[src/rtl/pr_bus_arbiter_if.sv]
// ---------------------------------------------------------------------------
// pr_bus_arbiter_if
// Bundles the two requester ports and the bridge-side PR bus of the
// peripheral-bus arbiter.
//   m0_* / m1_* : req/we/addr/wdata/lock from each master; ack/rdata/err back
//   pr_a/pr_we/pr_wd : bus address, write enable and write data to the bridge
//   pr_rd            : combinational read data returned by the bridge
// Modports:
//   slave  - the arbiter side (serves the masters, drives the bridge)
//   master - the requester/bridge-model side
// ---------------------------------------------------------------------------
interface pr_bus_arbiter_if;
  logic        m0_req;
  logic        m0_we;
  logic [31:0] m0_addr;
  logic [31:0] m0_wdata;
  logic        m0_lock;
  logic        m0_ack;
  logic [31:0] m0_rdata;
  logic        m0_err;

  logic        m1_req;
  logic        m1_we;
  logic [31:0] m1_addr;
  logic [31:0] m1_wdata;
  logic        m1_lock;
  logic        m1_ack;
  logic [31:0] m1_rdata;
  logic        m1_err;

  logic [31:0] pr_a;
  logic        pr_we;
  logic [31:0] pr_wd;
  logic [31:0] pr_rd;

  modport slave (
    input  m0_req, m0_we, m0_addr, m0_wdata, m0_lock,
    input  m1_req, m1_we, m1_addr, m1_wdata, m1_lock,
    input  pr_rd,
    output m0_ack, m0_rdata, m0_err,
    output m1_ack, m1_rdata, m1_err,
    output pr_a, pr_we, pr_wd
  );

  modport master (
    output m0_req, m0_we, m0_addr, m0_wdata, m0_lock,
    output m1_req, m1_we, m1_addr, m1_wdata, m1_lock,
    output pr_rd,
    input  m0_ack, m0_rdata, m0_err,
    input  m1_ack, m1_rdata, m1_err,
    input  pr_a, pr_we, pr_wd
  );
endinterface

[src/rtl/pr_bus_arbiter.sv]
// ---------------------------------------------------------------------------
// pr_bus_arbiter
// Two-master round-robin arbiter/sequencer for the PR bus feeding the bridge
// and the TC1/TC2 timer windows. One transaction at a time:
//   IDLE -> ADDR (bus driven, pr_rd sampled) -> DATA (ack pulse) -> ...
// Accesses outside the two word-aligned timer windows never assert pr_we,
// return rdata=0 and flag err.
// Ports:
//   clk   - rising-edge clock
//   reset - asynchronous, active-high
//   bus   - pr_bus_arbiter_if.slave (both masters + bridge PR bus)
//   busy  - high while in ADDR or DATA
// Optional feature macro: PR_LOCK_EN
//   defined   : a granted master holding lock+req is regranted up to
//               LOCK_MAX extra times before the other master gets a turn
//   undefined : lock inputs ignored, strict round-robin
// ---------------------------------------------------------------------------
module pr_bus_arbiter #(
  parameter logic [31:0] TC1_BASE  = 32'h0000_7F00,
  parameter logic [31:0] TC2_BASE  = 32'h0000_7F10,
  parameter logic [31:0] WIN_BYTES = 32'd12,
  parameter int unsigned LOCK_MAX  = 4
) (
  input  logic            clk,
  input  logic            reset,
  pr_bus_arbiter_if.slave bus,
  output logic            busy
);

  localparam int unsigned     LCW        = $clog2(LOCK_MAX + 1);
  localparam logic [LCW-1:0]  LOCK_MAX_C = LCW'(LOCK_MAX);

  typedef enum logic [1:0] {IDLE, ADDR, DATA} state_t;

  state_t      state, next_state;
  logic        last_grant;   // master granted most recently
  logic        gnt;          // master owning the current transaction
  logic        lat_we;
  logic        lat_legal;

  logic        arb_any;
  logic        arb_pick;
  logic        grant_fire;
  logic        win_we;
  logic [31:0] win_addr;
  logic [31:0] win_wdata;
  logic        win_legal;
  logic [31:0] rd_val;

  function automatic logic addr_legal(input logic [31:0] a);
    logic in_tc1;
    logic in_tc2;
    in_tc1 = (a >= TC1_BASE) && (a < TC1_BASE + WIN_BYTES);
    in_tc2 = (a >= TC2_BASE) && (a < TC2_BASE + WIN_BYTES);
    return (a[1:0] == 2'b00) && (in_tc1 || in_tc2);
  endfunction

`ifdef PR_LOCK_EN
  logic [LCW-1:0] lock_cnt;
  logic           regrant;
  logic           gnt_req;
  logic           gnt_lock;

  assign gnt_req  = gnt ? bus.m1_req  : bus.m0_req;
  assign gnt_lock = gnt ? bus.m1_lock : bus.m0_lock;
`else
  logic unused_lock;
  assign unused_lock = ^{bus.m0_lock, bus.m1_lock, LOCK_MAX_C};
`endif

  // Arbitration: a lone requester wins; on a tie the master that was not
  // granted last wins. With locking, the current owner may keep the bus.
  always_comb begin
    arb_any = bus.m0_req | bus.m1_req;
    if (bus.m0_req && bus.m1_req) arb_pick = ~last_grant;
    else                          arb_pick = bus.m1_req;
`ifdef PR_LOCK_EN
    regrant = 1'b0;
    if ((state == DATA) && gnt_lock && gnt_req && (lock_cnt < LOCK_MAX_C)) begin
      arb_pick = gnt;
      regrant  = 1'b1;
    end
`endif
  end

  assign win_we    = arb_pick ? bus.m1_we    : bus.m0_we;
  assign win_addr  = arb_pick ? bus.m1_addr  : bus.m0_addr;
  assign win_wdata = arb_pick ? bus.m1_wdata : bus.m0_wdata;
  assign win_legal = addr_legal(win_addr);

  // Writes and illegal accesses return zero instead of the bridge data.
  assign rd_val = (lat_we || !lat_legal) ? 32'd0 : bus.pr_rd;

  always_comb begin
    next_state = state;
    case (state)
      IDLE:    if (arb_any) next_state = ADDR;
      ADDR:    next_state = DATA;
      DATA:    next_state = arb_any ? ADDR : IDLE;
      default: next_state = IDLE;
    endcase
  end

  assign grant_fire = (next_state == ADDR);
  assign busy       = (state != IDLE);

  always_ff @(posedge clk or posedge reset) begin
    if (reset) state <= IDLE;
    else       state <= next_state;
  end

  // Grant stage: latch winner's payload onto the bus registers.
  // Address stage end: capture read data into the granted master's ack regs.
  always_ff @(posedge clk or posedge reset) begin
    if (reset) begin
      last_grant   <= 1'b1;
      gnt          <= 1'b0;
      lat_we       <= 1'b0;
      lat_legal    <= 1'b0;
      bus.pr_a     <= '0;
      bus.pr_we    <= 1'b0;
      bus.pr_wd    <= '0;
      bus.m0_ack   <= 1'b0;
      bus.m0_rdata <= '0;
      bus.m0_err   <= 1'b0;
      bus.m1_ack   <= 1'b0;
      bus.m1_rdata <= '0;
      bus.m1_err   <= 1'b0;
    end else begin
      bus.pr_we    <= 1'b0;
      bus.m0_ack   <= 1'b0;
      bus.m0_rdata <= '0;
      bus.m0_err   <= 1'b0;
      bus.m1_ack   <= 1'b0;
      bus.m1_rdata <= '0;
      bus.m1_err   <= 1'b0;

      if (state == ADDR) begin
        if (gnt) begin
          bus.m1_ack   <= 1'b1;
          bus.m1_rdata <= rd_val;
          bus.m1_err   <= ~lat_legal;
        end else begin
          bus.m0_ack   <= 1'b1;
          bus.m0_rdata <= rd_val;
          bus.m0_err   <= ~lat_legal;
        end
      end

      if (grant_fire) begin
        last_grant <= arb_pick;
        gnt        <= arb_pick;
        lat_we     <= win_we;
        lat_legal  <= win_legal;
        bus.pr_a   <= win_addr;
        bus.pr_wd  <= win_wdata;
        bus.pr_we  <= win_we & win_legal;
      end
    end
  end

`ifdef PR_LOCK_EN
  // Counts consecutive lock regrants; any other grant or IDLE clears it.
  always_ff @(posedge clk or posedge reset) begin
    if (reset)                lock_cnt <= '0;
    else if (grant_fire)      lock_cnt <= regrant ? lock_cnt + LCW'(1) : '0;
    else if (state == IDLE)   lock_cnt <= '0;
  end
`endif

endmodule
[src/flat_wrapper.sv]
// flat-port wrapper written by rule: the top's interface ports become plain ports
module pr_bus_arbiter_flat 
#(
  parameter logic [31:0] TC1_BASE  = 32'h0000_7F00,
  parameter logic [31:0] TC2_BASE  = 32'h0000_7F10,
  parameter logic [31:0] WIN_BYTES = 32'd12,
  parameter int unsigned LOCK_MAX  = 4
)
  (clk, reset, busy, bus_m0_req, bus_m0_we, bus_m0_addr, bus_m0_wdata, bus_m0_lock, bus_m1_req, bus_m1_we, bus_m1_addr, bus_m1_wdata, bus_m1_lock, bus_pr_rd, bus_m0_ack, bus_m0_rdata, bus_m0_err, bus_m1_ack, bus_m1_rdata, bus_m1_err, bus_pr_a, bus_pr_we, bus_pr_wd);
  pr_bus_arbiter_if bus_i ();
  input  logic clk;
  input  logic reset;
  output logic busy;
  input wire logic [$bits(bus_i.m0_req)-1:0] bus_m0_req;
  input wire logic [$bits(bus_i.m0_we)-1:0] bus_m0_we;
  input wire logic [$bits(bus_i.m0_addr)-1:0] bus_m0_addr;
  input wire logic [$bits(bus_i.m0_wdata)-1:0] bus_m0_wdata;
  input wire logic [$bits(bus_i.m0_lock)-1:0] bus_m0_lock;
  input wire logic [$bits(bus_i.m1_req)-1:0] bus_m1_req;
  input wire logic [$bits(bus_i.m1_we)-1:0] bus_m1_we;
  input wire logic [$bits(bus_i.m1_addr)-1:0] bus_m1_addr;
  input wire logic [$bits(bus_i.m1_wdata)-1:0] bus_m1_wdata;
  input wire logic [$bits(bus_i.m1_lock)-1:0] bus_m1_lock;
  input wire logic [$bits(bus_i.pr_rd)-1:0] bus_pr_rd;
  output wire logic [$bits(bus_i.m0_ack)-1:0] bus_m0_ack;
  output wire logic [$bits(bus_i.m0_rdata)-1:0] bus_m0_rdata;
  output wire logic [$bits(bus_i.m0_err)-1:0] bus_m0_err;
  output wire logic [$bits(bus_i.m1_ack)-1:0] bus_m1_ack;
  output wire logic [$bits(bus_i.m1_rdata)-1:0] bus_m1_rdata;
  output wire logic [$bits(bus_i.m1_err)-1:0] bus_m1_err;
  output wire logic [$bits(bus_i.pr_a)-1:0] bus_pr_a;
  output wire logic [$bits(bus_i.pr_we)-1:0] bus_pr_we;
  output wire logic [$bits(bus_i.pr_wd)-1:0] bus_pr_wd;
  assign bus_i.m0_req = bus_m0_req;
  assign bus_i.m0_we = bus_m0_we;
  assign bus_i.m0_addr = bus_m0_addr;
  assign bus_i.m0_wdata = bus_m0_wdata;
  assign bus_i.m0_lock = bus_m0_lock;
  assign bus_i.m1_req = bus_m1_req;
  assign bus_i.m1_we = bus_m1_we;
  assign bus_i.m1_addr = bus_m1_addr;
  assign bus_i.m1_wdata = bus_m1_wdata;
  assign bus_i.m1_lock = bus_m1_lock;
  assign bus_i.pr_rd = bus_pr_rd;
  assign bus_m0_ack = bus_i.m0_ack;
  assign bus_m0_rdata = bus_i.m0_rdata;
  assign bus_m0_err = bus_i.m0_err;
  assign bus_m1_ack = bus_i.m1_ack;
  assign bus_m1_rdata = bus_i.m1_rdata;
  assign bus_m1_err = bus_i.m1_err;
  assign bus_pr_a = bus_i.pr_a;
  assign bus_pr_we = bus_i.pr_we;
  assign bus_pr_wd = bus_i.pr_wd;
  pr_bus_arbiter #(.TC1_BASE(TC1_BASE), .TC2_BASE(TC2_BASE), .WIN_BYTES(WIN_BYTES), .LOCK_MAX(LOCK_MAX)) u_core (.clk(clk), .reset(reset), .bus(bus_i), .busy(busy));
endmodule
[config.mk]
export PLATFORM = ihp-sg13g2
export DESIGN_NAME = pr_bus_arbiter_flat
export DESIGN_NICKNAME = d
export VERILOG_FILES = /design/src/rtl/pr_bus_arbiter_if.sv /design/src/rtl/pr_bus_arbiter.sv /design/src/flat_wrapper.sv
export SDC_FILE = /design/constraint.sdc
export NUM_CORES = 1
export LEC_CHECK = 0
export BUFFER_PORTS_ARGS = -buffer_cell sg13g2_buf_2
export CAP_MARGIN = 20
export CORE_MARGIN = 22
export CORE_UTILIZATION = 52
export CTS_BUF_LIST = sg13g2_buf_4 sg13g2_buf_8
export DETAILED_ROUTE_END_ITERATION = 7
export HOLD_SLACK_MARGIN = 0.02
export PLACE_DENSITY_LB_ADDON = 0.15
export SKIP_CTS_REPAIR_TIMING = 1
export SYNTH_ARGS = -nofsm -noshare
export SYNTH_HDL_FRONTEND = slang
export SYNTH_SLANG_ARGS = --single-unit
[constraint.sdc]
create_clock -name clk -period 3.95 [get_ports clk]
set_input_delay 0.1975 -clock clk [delete_from_list [all_inputs] [get_ports clk]]
set_output_delay 0.1975 -clock clk [all_outputs]
set_load 0.01 [all_outputs]
# Word level (Yosys, flattened, before mapping)

Index checks and enable logic that the tools add are counted.

$add $sub $neg: 0
Multiply operators: 0
Divide/modulo/power cells: 0
$lt $le $gt $ge: 4
Equality and inequality tests: 3
Shift operators: 0
Muxes and demuxes: 21
Bitwise operators: 4
Reductions and logical operators: 10

Operator list:

| cell                                                                                  | number |
|---|---|
| 32-bit two-way mux                                                                    | 7 |
| 32-bit by 15-bit greater-or-equal comparator with 1-bit output, second input constant | 2 |
| 32-bit by 15-bit < comparator with 1-bit output, second input constant                | 2 |
| 1-bit two-way mux                                                                     | 12 |
| 2-bit case mux with 3 select lines                                                    | 1 |
| 2-bit by 1-bit equality test with 1-bit output, second input constant                 | 2 |
| 1-bit logical AND                                                                     | 4 |
| 2-bit zero test                                                                       | 2 |
| 2-bit equality test, second input constant                                            | 1 |
| 1-bit logical OR                                                                      | 2 |
| 2-bit two-way mux                                                                     | 1 |
| 1-bit inverter                                                                        | 2 |
| 2-bit nonzero test                                                                    | 1 |
| 1-bit AND                                                                             | 1 |
| 1-bit zero test                                                                       | 1 |
| 1-bit bitwise OR                                                                      | 1 |

Register bits after elaboration: 139
Latch bits: 0
Bits in writable memories: 0
Bits in read-only memories: 0
Output and inout bits: 134
Word-level logic and storage cells: 56
Memories: 0

# Longest topological paths before layout

Gate-level depths: netlist (run 1).

Depth after elaboration: 9
Depth in mapped cells: 8
Depth with buffers taken out: 5

# Worst setup path before layout (run 1)

No wires, ideal clock.

Path type: input to register
Start: input port bus_m0_addr[27]
End: register u_core.lat_legal
Setup time: 0.129 ns
Arrival: 0.875 ns
Data required time: 3.821 ns
Path slack: 2.947 ns
Stages: 5
Cell sequence: or4_1 -> nor4_1 -> nand4_1 -> mux2_1 -> o21ai_1

Word-level cells in the longest chain between the ends: 5
Elaborated cells on any way between the ends: 9
Those cells by class: order compare (4); mux (1); reduce/logical (4)

RTL lines:

| what                                                                                   | line                                       | RTL |
|---|---|---|
| start, declared                                                                        | flat_wrapper.sv:16                         | `input wire logic [$bits(bus_i.m0_addr)-1:0] bus_m0_addr;` |
| 32-bit two-way mux (*)                                                                 | pr_bus_arbiter.sv:87                       | `assign win_addr = arb_pick ? bus.m1_addr : bus.m0_addr;` |
| 32-bit by 15-bit greater-or-equal comparator with 1-bit output (tied with other cells) | pr_bus_arbiter.sv:53                       | `in_tc1 = (a >= TC1_BASE) && (a < TC1_BASE + WIN_BYTES);` |
| 1-bit logical AND (on tied branches)                                                   | pr_bus_arbiter.sv:53, pr_bus_arbiter.sv:54 |  |
| 1-bit logical OR (*)                                                                   | pr_bus_arbiter.sv:55                       | `return (a[1:0] == 2'b00) && (in_tc1 \|\| in_tc2);` |
| 1-bit logical AND (*)                                                                  | pr_bus_arbiter.sv:55                       |  |
| end signal, assigned                                                                   | pr_bus_arbiter.sv:154                      | `lat_legal <= win_legal;` |
| end, declared                                                                          | pr_bus_arbiter.sv:39                       | `logic lat_legal;` |

Mark *: on every way between the ends. The rest lies on a longest branch, timed or not.
A chain may end at the register's enable or synchronous reset.

# Worst setup path in the final report (run 1)

Start: register u_core.last_grant
End: register, netlist name u_core.bus.pr_wd[6]

Word-level cells in the longest chain between the ends: 3

RTL lines:

| what                   | line                  | RTL |
|---|---|---|
| start, declared        | pr_bus_arbiter.sv:36  | `logic last_grant;` |
| start signal, assigned | pr_bus_arbiter.sv:151 | `last_grant <= arb_pick;` |
| 1-bit inverter         | pr_bus_arbiter.sv:75  | `if (bus.m0_req && bus.m1_req) arb_pick = ~last_grant;` |
| 1-bit two-way mux      | pr_bus_arbiter.sv:75  |  |
| 32-bit two-way mux     | pr_bus_arbiter.sv:88  | `assign win_wdata = arb_pick ? bus.m1_wdata : bus.m0_wdata;` |

Every way passes these cells.

==> results of run 1 <==
[final cells by class]
class / instances / area (µm²)
clock inverter: 11 / 59.9
timing repair buffer: 355 / 3120
multi-input combinational: 265 / 2920
sequential: 139 / 6810
inverter: 40 / 218
fill: 830 / 4800
clock buffer: 49 / 1160
[synthesized netlist by cell type, types with 2 or more instances]
| master | count | area (µm²) |
|---|---|---|
| and2_1 | 2 | 18.1 |
| o21ai_1 | 37 | 336 |
| buf_2 | 9 | 81.6 |
| inv_1 | 40 | 218 |
| nand2_1 | 34 | 247 |
| dfrbpq_1 | 139 | 6810 |
| a21o_1 | 2 | 25.4 |
| buf_1 | 13 | 94.3 |
| nand3_1 | 2 | 18.1 |
| mux2_1 | 63 | 1140 |
| nand4_1 | 4 | 43.5 |
| nor2_1 | 68 | 494 |
| buf_4 | 2 | 29.0 |
| a22oi_1 | 34 | 369 |
| nor4_1 | 8 | 87.1 |
| nor2b_1 | 2 | 18.1 |
| buf_8 | 4 | 94.3 |
| or4_1 | 6 | 87.1 |
[metrics by stage]
stage | utilization (%) | worst slack (ns) | power (µW) | hold WS [ns] | instance area, µm²
2_1_floorplan | - | 1.17 | 2400 | 0.244 | 10200
3_3_place_gp | 68.5 | 2.29 | 2620 | 0.265 | 13100
3_5_place_dp | 68.5 | 2.26 | 2640 | 0.263 | 13100
4_1_cts | 74.9 | 2.38 | 4010 | 0.0441 | 14300
5_1_grt | 74.9 | 2.21 | 4130 | 0.0461 | 14300
6_report | 74.9 | 2.40 | 4000 | 0.0616 | 14300
[per-layer routing]
metal	vias to the layer above	wire length, µm	track usage, %
Metal3	84	12100	16.5
Metal4	0	461	0.0267
Metal5	-	0	0
Metal2	2243	15400	28.3
Metal1	2481	-	-
[where the power goes]
group	internal [µW]	total [µW]	switching (µW)
logic	228	467	239
clock network	914	1380	466
registers	2100	2160	52.7
[state kept, by name (all words and copies together), names as in the netlist]
register / count
u_core.bus.m0_rdata: 32
u_core.bus.m1_rdata: 32
u_core.bus.pr_a: 32
u_core.bus.pr_wd: 32
u_core.state: 2
u_core.bus.m0_ack: 1
u_core.bus.m0_err: 1
u_core.bus.m1_ack: 1
u_core.bus.m1_err: 1
u_core.bus.pr_we: 1
u_core.gnt: 1
u_core.last_grant: 1
u_core.lat_legal: 1
u_core.lat_we: 1
[worst min-delay path, cell delays in order]
cell	delay (ns)
buf_2	0.06
nand2_1	0.04
nor2_1	0.03
[cell families after synthesis]
family          Yosys count
simple gates            129
buf+inv                  68
flops                   139
mux                      63
compound gates           73
[how the worst max path moves through the flow]
stage,start,end,slack (ns),cells after the start
after floorplan,reset,u_core.bus.m0_ack,1.17,1
after global placement,bus_m0_req,u_core.bus.pr_wd[6],2.29,8
after detailed placement,bus_m0_req,u_core.bus.pr_wd[3],2.26,8
after CTS,u_core.last_grant,u_core.bus.pr_wd[6],2.38,6
after global routing,u_core.last_grant,u_core.bus.pr_wd[6],2.21,6
final,u_core.last_grant,u_core.bus.pr_wd[6],2.40,6
==> impl_results.md, run 1 <==
* Setup TNS at 0 ns
* Post-Syn Instances at 472
* VDD IR max at 2.35 mV
* Top_reg_cell synth: dfrbpq_1
* Crit-path max cell delay at 0.34 ns
* Pin count of the biggest net entering global routing at 17
* I/O pin count at 302
* Vias in the first global route at 5196
* RePlAce Congestion at 0.618
* # setup viols final at 0
* Slew @ Worst Pin at about 0.37 ns
* Die area at around 34000 µm²
* CP max stage cell: nor2b_1
* Starting Density at between 50 and 60%
* Endpoint, Worst Hold: u_core.bus.m1_rdata[4]
* Diode count at 0
* Post-synthesis register bit count at 139
* Hold path start: bus_pr_rd[4]
* # DRC at 0
* Post-route ant nets at 0
* H-Tree Depth at 5
* First-pass GRT wire length at a little over 40000 µm
* Seq/Total Area, Yosys at around 66%
* CTS root buf: buf_8
* IO Port Bufs at approximately 300
* Die X at 184 µm
* Final min period at 1.55 ns
* DR vias/cell at 5.60
* Synth Warn # at 1
* Compound-gate portion of the synthesized area at under 10%
* WS Path Type: reg2reg
* Min-delay worst type: in2reg
* Initial DRT Pass Iterations at 4
* Max Fclk at 0.643 GHz
* Syn-to-layout area delta at 39.4%
* Skew final at approximately 0.0075 ns
* Die height at 184 µm
* N_taps at 0
* CTS buffer count at 49
* Leak at 0.409 µW
* Post-synthesis xor/xnor area fraction at 0%
* Std cell rows at 36
* Data required, critical path at 4.11 ns
* Synth cell types at 21
* R2R depth at 6
* Slew margin rel. at between 80% and 90%
* PwrDens at 280 nW/µm²
* WP data arrival at 1.71 ns
* Gr ovfl total at 0
* Antenna violations before repair at 0
* CP max FO at 8
* Synth Cell Area at 10200 µm²
* Routed wire per std cell at 32.5 µm
* Crit-path cells: o21ai_1 > nor2b_1 > buf_1 > buf_1 > a22oi_1 > o21ai_1
* CP endpoint kind: flop
* Core area at 19100 µm²
* Commonest non-fill, non-tap cell in the layout: buf_2
* CTS sink cnt at 139
* Total wire length at 27900 µm
* R2r startpoint: u_core.last_grant
* CTS tree: built
* Syn Area/Cell at 21.7 µm²
* Max-fanout violation count at 1
* Commonest non-fill, non-tap cells in the layout: buf_2, dfrbpq_1, nor2_1
* Hold Path Cell Cnt at 3
* Reg2Reg Capture Point: u_core.bus.pr_wd[6]
* Syn nets at between 600 and 700
* Post-synthesis mux area share at 11.2%
* Worst skew pair latency at 0.29 ns
* Element type at the critical path start: flop
* Max-cap viol count at 0
* Fraction of layout cells with a size suffix above 1 at 40.6%
* CTS max path bufs at 3
* RSZ-0062 raised after global routing: false
* Period utilisation layout at 39.4%
* R2R Setup Slk at 2.40 ns
* Gr usage total at 10.9%
* Final Hold Fails at 0
* Delay-heaviest family, CP: compound AO/OA/AOI/OAI gates
* Area share of and/or/nand/nor cells after synthesis at just over 10%
* Vias at 4808
* Outcome: finished with violations
* Combinational family with the most area after synthesis: multiplexers
* Final Instance Count excl. Fillers at 859
* Clk slew on worst S/H paths at 0.03 ns
* Iter 0 DRT Violations at 243
* Violated checks: max-fanout violations
* Max-slew violations at 0
* Final nets at 1018
* Buf/Inv on CP at 2
* DP HPWL at 22100 µm
* Placed cell count at 799
No activity file was read; power rests on OpenSTA's default activity.
==> run 2: changes to the inputs <==
- CORE_UTILIZATION: 52 -> 43
- clock period: 3.95 -> 1.36 ns (I/O delays scaled with it)
==> run 2 against run 1 <==
- the flow still finishes with violations (max-fanout violations)
- utilization decreased by 5.6 points
- critical path depth is the same
- sequential power increased to 2.9 times the previous value
- non-clock buffer count rose by 115
- global-route usage decreased by 1.7 points
- power rose to 3.0 times the previous value
- final cell count grew 13%
- register-to-register slack lost 2.2 ns
- sequential cell count stayed put
- wire length grew 10%
- hold slack got worse by 0.034 ns
- count of clock-buffer cells in the layout is the same
- critical endpoint is now u_core.bus.pr_wd[2]
- largest cell class unchanged
==> impl_results.md, run 2 (same netlist as run 1, synthesis figures left out) <==
* Switching share of power at 18.6% (-0.38 points)
* Die X at 198 µm (+7.6%)
* Sequential power share at 53.0% (-0.8 points)
* Final min period at 1.20 ns (-0.356 ns)
* Commonest non-fill, non-tap cell in the layout: buf_2
* Endpoint, Worst Hold: u_core.bus.pr_wd[9]
* Syn-to-layout area delta at 57.6%
* H-Tree Depth at 5 (unchanged)
* Min-delay worst type: in2reg
* Routed wire per std cell at 31.6 µm (-2.7%)
* RSZ-0062 raised after global routing: false
* Initial DRT Pass Iterations at 5 (+1)
* Multi-input gate area at 2920 µm² (+0.12%)
* Data required, critical path at 1.52 ns (-2.59 ns)
* CTS max path bufs at 3 (unchanged)
* RePlAce Congestion at 0.646 (+4.5%)
* WP data arrival at 1.36 ns (-0.35 ns)
* Internal power at 9630 µW (+200%)
* N_taps at 0 (unchanged)
* DR vias/cell at 5.60 (about the same)
* Antenna violations before repair at 0 (unchanged)
* Commonest non-fill, non-tap cells in the layout: buf_2, dfrbpq_1, dlygate4sd3_1
* CTS tree: built
* Iter 0 DRT Violations at 381 (+57%)
* Final Instance Count excl. Fillers at 974 (+13%)
* Std cell rows at 40 (+11%)
* Final nets at 1133 (+11%)
* Hold path start: bus_m1_wdata[9]
* Post-route ant nets at 0 (unchanged)
* PwrDens at 733 nW/µm² (+160%)
* CP endpoint kind: flop
* Setup TNS at 0 ns (unchanged)
* Total power at 11800 µW (+200%)
* CP max stage cell: o21ai_1
* Element type at the critical path start: flop
* First-pass GRT wire length at 39800 µm (-1.8%)
* Vias in the first global route at 5188 (-0.15%)
* Reg2Reg Capture Point: u_core.bus.pr_wd[2]
* Slew margin rel. at 86.4% (+1.0 points)
* Period utilisation layout at 88.1% (+49 points)
* Gr usage total at 9.18% (-1.7 points)
* I/O pin count at 302 (unchanged)
* Starting Density at 44.0% (-9.7 points)
* Total wire length at 30800 µm (+10%)
* Clock power frac at 33.4% (-1.1 points)
* Final Hold Fails at 0 (unchanged)
* Critical Path Most Common Cell: o21ai_1
* Hold Path Cell Cnt at 3 (unchanged)
* Leak at 0.595 µW (+45%)
* Worst skew pair latency at 0.30 ns (about the same)
* Combinational power share at 13.6% (+1.9 points)
* Crit-path max cell delay at 0.18 ns (-0.16 ns)
* WS Path Type: reg2reg
* IO Port Bufs at 299 (unchanged)
* Vias at 5451 (+13%)
* DP HPWL at 22600 µm (+2.5%)
* Register area at 6810 µm² (unchanged)
* Violated checks: max-fanout violations
* Dpl ws at 0.139 ns (-2.12 ns)
* # setup viols final at 0 (unchanged)
* Outcome: finished with violations
* CTS sink cnt at 139 (unchanged)
* NetSw at 2190 µW (+190%)
* Slew @ Worst Pin at 0.341 ns (-0.0255 ns)
* Core area at 23300 µm² (+22%)
* Placed cell count at 816 (+2.1%)
* Max-fanout violation count at 1 (unchanged)
* R2R Setup Slk at 0.16 ns (-2.23 ns)
* R2r startpoint: u_core.last_grant
* Fraction of layout cells with a size suffix above 1 at 38.2% (-2.4 points)
* Max-slew violations at 0 (unchanged)
* Max Fclk at 0.834 GHz (+30%)
* Max-cap viol count at 0 (unchanged)
* # DRC at 0 (unchanged)
* Diode count at 0 (unchanged)
* Filler instances at 1040 (+25%)
* Clk slew on worst S/H paths at 0.02 ns (about the same)
* Gr ovfl total at 0 (unchanged)
* Die area at 39300 µm² (+16%)
* CP max FO at 8 (unchanged)
* CTS buffer count at 49 (unchanged)
* VDD IR max at 6.87 mV (+190%)
* R2R depth at 6 (unchanged)
* CTS root buf: buf_8
* Skew final at 0.0104 ns (+0.00295 ns)
* Pin count of the biggest net entering global routing at 17 (unchanged)
* Final setup margin at 0.161 ns (-2.23 ns)
* Crit-path cells: o21ai_1 > nor2b_2 > buf_2 > buf_1 > a22oi_1 > o21ai_1
* Die height at 198 µm (+7.6%)
run 2: metal layers:
metal	track usage (%)	vias up	wire, µm
Metal5	0	-	0
Metal2	23.4	2523	16200
Metal4	0	0	1940
Metal1	-	2712	-
Metal3	14.3	216	12700
run 2: worst max path at each step:
stage,from,endpoint
3_5_place_dp,u_core.state[0],u_core.bus.pr_wd[2]
2_1_floorplan,u_core.last_grant,u_core.bus.pr_a[0]
5_1_grt,u_core.last_grant,u_core.bus.pr_wd[2]
3_3_place_gp,u_core.state[0],u_core.bus.pr_wd[2]
6_report,u_core.last_grant,u_core.bus.pr_wd[2]
4_1_cts,u_core.state[0],u_core.bus.pr_wd[2]
run 2: cell type report:
class | instances | area share, %
Multi-Input combinational cell | 265 | 18.1
Inverter | 40 | 1.38
Sequential cell | 139 | 42.2
Clock buffer | 49 | 7.16
Timing Repair Buffer | 470 | 30.8
Clock inverter | 11 | 0.371
run 2: worst max-delay path, delay by kind of cell, from the launching register on:
kind	cells	cell delay (ns)
buffers and inverters	2	0.33
flip-flops	1	0.17
AND/OR/NAND/NOR	1	0.18
AO/OA/AOI/OAI	3	0.38
run 2: metrics by stage:
stage	instance area, µm²	util [%]	hold WS (ns)
floorplan	10200	-	0.162
global placement	13300	57.2	0.227
detailed placement	13300	57.2	0.231
CTS	14500	62.4	-0.0938
global route	16100	69.3	0.0255
finish	16100	69.3	0.0274
run 2: power groups by stage:
stage	combinational [µW]	sequential, µW	clock [µW]
after floorplan	580	6360	0
after global placement	1410	6290	0
after detailed placement	1430	6300	0
after CTS	1430	6270	3990
after global routing	1740	6300	4190
final	1610	6260	3950
==> run 3: changes to the inputs <==
- BUFFER_PORTS_ARGS: -buffer_cell sg13g2_buf_2 -> -buffer_cell sg13g2_buf_4
- CORE_MARGIN: 22 -> unset
- CORE_UTILIZATION: 43 -> 52
- clock period: 1.36 -> 1.4 ns (I/O delays scaled with it)
==> run 3 against run 2 <==
- the flow still finishes with violations (max-fanout violations)
- sequential share of layout area decreased by 3.4 points
- global-route usage increased by 3.6 points
- utilization increased by 23 points
- via count increased by 10%
- worst setup slack got worse by 0.062 ns
- clock power about the same
- sequential power decreased by 2%
- count of clock-buffer cells in the layout unchanged
- die area decreased by 22%
- register-to-register slack got worse by 0.06 ns
- first-iteration DRC count increased by 55%
- critical path type unchanged
- largest power group unchanged
- highest routed layer is now Metal5
==> impl_results.md, run 3 (same netlist as run 1, synthesis figures left out) <==
* Fraction of layout cells with a size suffix above 1 at 37.1% (-1.1 points)
* CTS buffer count at 49 (unchanged)
* Die area at 30700 µm² (-22%)
* CTS sink cnt at 139 (unchanged)
* Crit-path max cell delay at 0.20 ns (+0.02 ns)
* Total wire length at 37700 µm (+22%)
* Initial DRT Pass Iterations at 5 (unchanged)
* Final min period at 1.30 ns (+0.102 ns)
* Commonest non-fill, non-tap cell in the layout: buf_4
* Gr usage total at 12.7% (+3.6 points)
* Setup TNS at 0 ns (unchanged)
* Slew @ Worst Pin at 0.294 ns (-0.0467 ns)
* Slew margin rel. at 88.3% (+1.9 points)
* Iter 0 DRT Violations at 589 (+55%)
* R2R Setup Slk at 0.1 ns (-0.06 ns)
* Starting Density at 53.9% (+9.9 points)
* Total power at 12000 µW (+1.4%)
* Syn-to-layout area delta at 71.5%
* Leak at 0.323 µW (-46%)
* Routed wire per std cell at 39.0 µm (+23%)
* CTS tree: built
* CP max stage cell: o21ai_1
* Crit-path cells: o21ai_1 > nor2b_1 > buf_2 > buf_1 > a22oi_1 > o21ai_1
* IO Port Bufs at 299 (unchanged)
* Clk slew on worst S/H paths at 0.03 ns (about the same)
* # setup viols final at 0 (unchanged)
* Skew final at 0.00743 ns (-0.00299 ns)
* DRT Metal2 WL at 20200 µm (+25%)
* Outcome: finished with violations
* Pin count of the biggest net entering global routing at 17 (unchanged)
* CTS root buf: buf_8
* CP max FO at 8 (unchanged)
* WP data arrival at 1.45 ns (+0.09 ns)
* Data required, critical path at 1.55 ns (+0.03 ns)
* PwrDens at 682 nW/µm² (-6.9%)
* DR vias/cell at 6.21 (+11%)
* WS Path Type: reg2reg
* Post-route ant nets at 0 (unchanged)
* Gr ovfl total at 0 (unchanged)
* Commonest non-fill, non-tap cells in the layout: buf_4, dfrbpq_1, dlygate4sd3_1
* CP endpoint kind: flop
* Diode count at 0 (unchanged)
* Worst skew pair latency at 0.30 ns (about the same)
* Final instance area at 17600 µm² (+8.8%)
* I/O pin count at 302 (unchanged)
* # DRC at 0 (unchanged)
* Dpl ws at 0.182 ns (+0.0435 ns)
* Final setup margin at 0.0993 ns (-0.0619 ns)
* N_taps at 0 (unchanged)
* Minimum hold slack at 0.00919 ns (-0.0182 ns)
* Max-fanout violation count at 1 (unchanged)
* WL Metal4 at 3430 µm (+77%)
* Top Layer Used: Metal5
* Core area at 19000 µm² (-18%)
* Die X at 175 µm (-12%)
* DP Area at 14800 µm² (+11%)
* Period utilisation layout at 92.9% (+4.8 points)
* Final Hold Fails at 0 (unchanged)
* Final nets at 1127 (-0.53%)
* RePlAce Congestion at 0.608 (-5.9%)
* Max-slew violations at 0 (unchanged)
* DP HPWL at 22200 µm (-1.8%)
* Vias at 6010 (+10%)
* VDD IR max at 7.48 mV (+8.8%)
* CTS max path bufs at 3 (unchanged)
* H-Tree Depth at 5 (unchanged)
* Die height at 175 µm (-12%)
* Vias in the first global route at 5347 (+3.1%)
* Antenna violations before repair at 0 (unchanged)
* Critical Path Most Common Cell: o21ai_1
* Max Fclk at 0.769 GHz (-7.8%)
* Std cell rows at 36 (-10%)
* Violated checks: max-fanout violations
* First-pass GRT wire length at 42800 µm (+7.8%)
* Max-cap viol count at 0 (unchanged)
* Min-delay worst type: in2reg
* DR WL Metal3 at 14100 µm (+11%)
* Element type at the critical path start: flop
[run 3: path summary, 6_finish.rpt]
kind / start / to / depth (start not counted)
setup / recovery: u_core.last_grant / u_core.bus.pr_wd[10] / 6
hold / removal: bus_m1_wdata[15] / u_core.bus.pr_wd[15] / 3
setup reg to reg: u_core.last_grant / u_core.bus.pr_wd[10] / 6
hold reg to reg: u_core.state[1] / u_core.state[1] / 1
max in group asynchronous: reset / u_core.bus.m1_rdata[23] / 4
min in group asynchronous: reset / u_core.bus.m1_rdata[27] / 3
[run 3: final cells by class]
class	count	area, µm²
inverter	40	223
multi-input combinational	265	2920
clock buffer	49	1160
timing repair buffer	464	6400
clock inverter	11	59.9
fill	387	1440
sequential	139	6810
[run 3: critical path: cells and delay by family, from the launching register on]
| kind | cells | cell delay [ns] |
|---|---|---|
| AO/OA/AOI/OAI | 3 | 0.43 |
| buffers and inverters | 2 | 0.37 |
| flip-flops | 1 | 0.18 |
| AND/OR/NAND/NOR | 1 | 0.18 |
[run 3: routing by layer]
| metal | vias to the layer above | GRT usage [%] |
|---|---|---|
| Metal5 | - | 0 |
| Metal4 | 5 | 0.220 |
| Metal3 | 356 | 18.4 |
| Metal2 | 2942 | 34.2 |
| Metal1 | 2707 | - |
[run 3: per-stage QoR]
stage               utilization, %  instances
finish                        92.4        968
global route                  92.4        968
CTS                           84.5        876
detailed placement            78.1        816
global placement              78.1        816
floorplan                        -        472
[run 3: report_power, final]
part           switching, µW  internal (µW)  total [µW]
combinational            807           1080        1890
sequential               190           5930        6120
clock                   1400           2580        3980
total                   2390           9590       12000
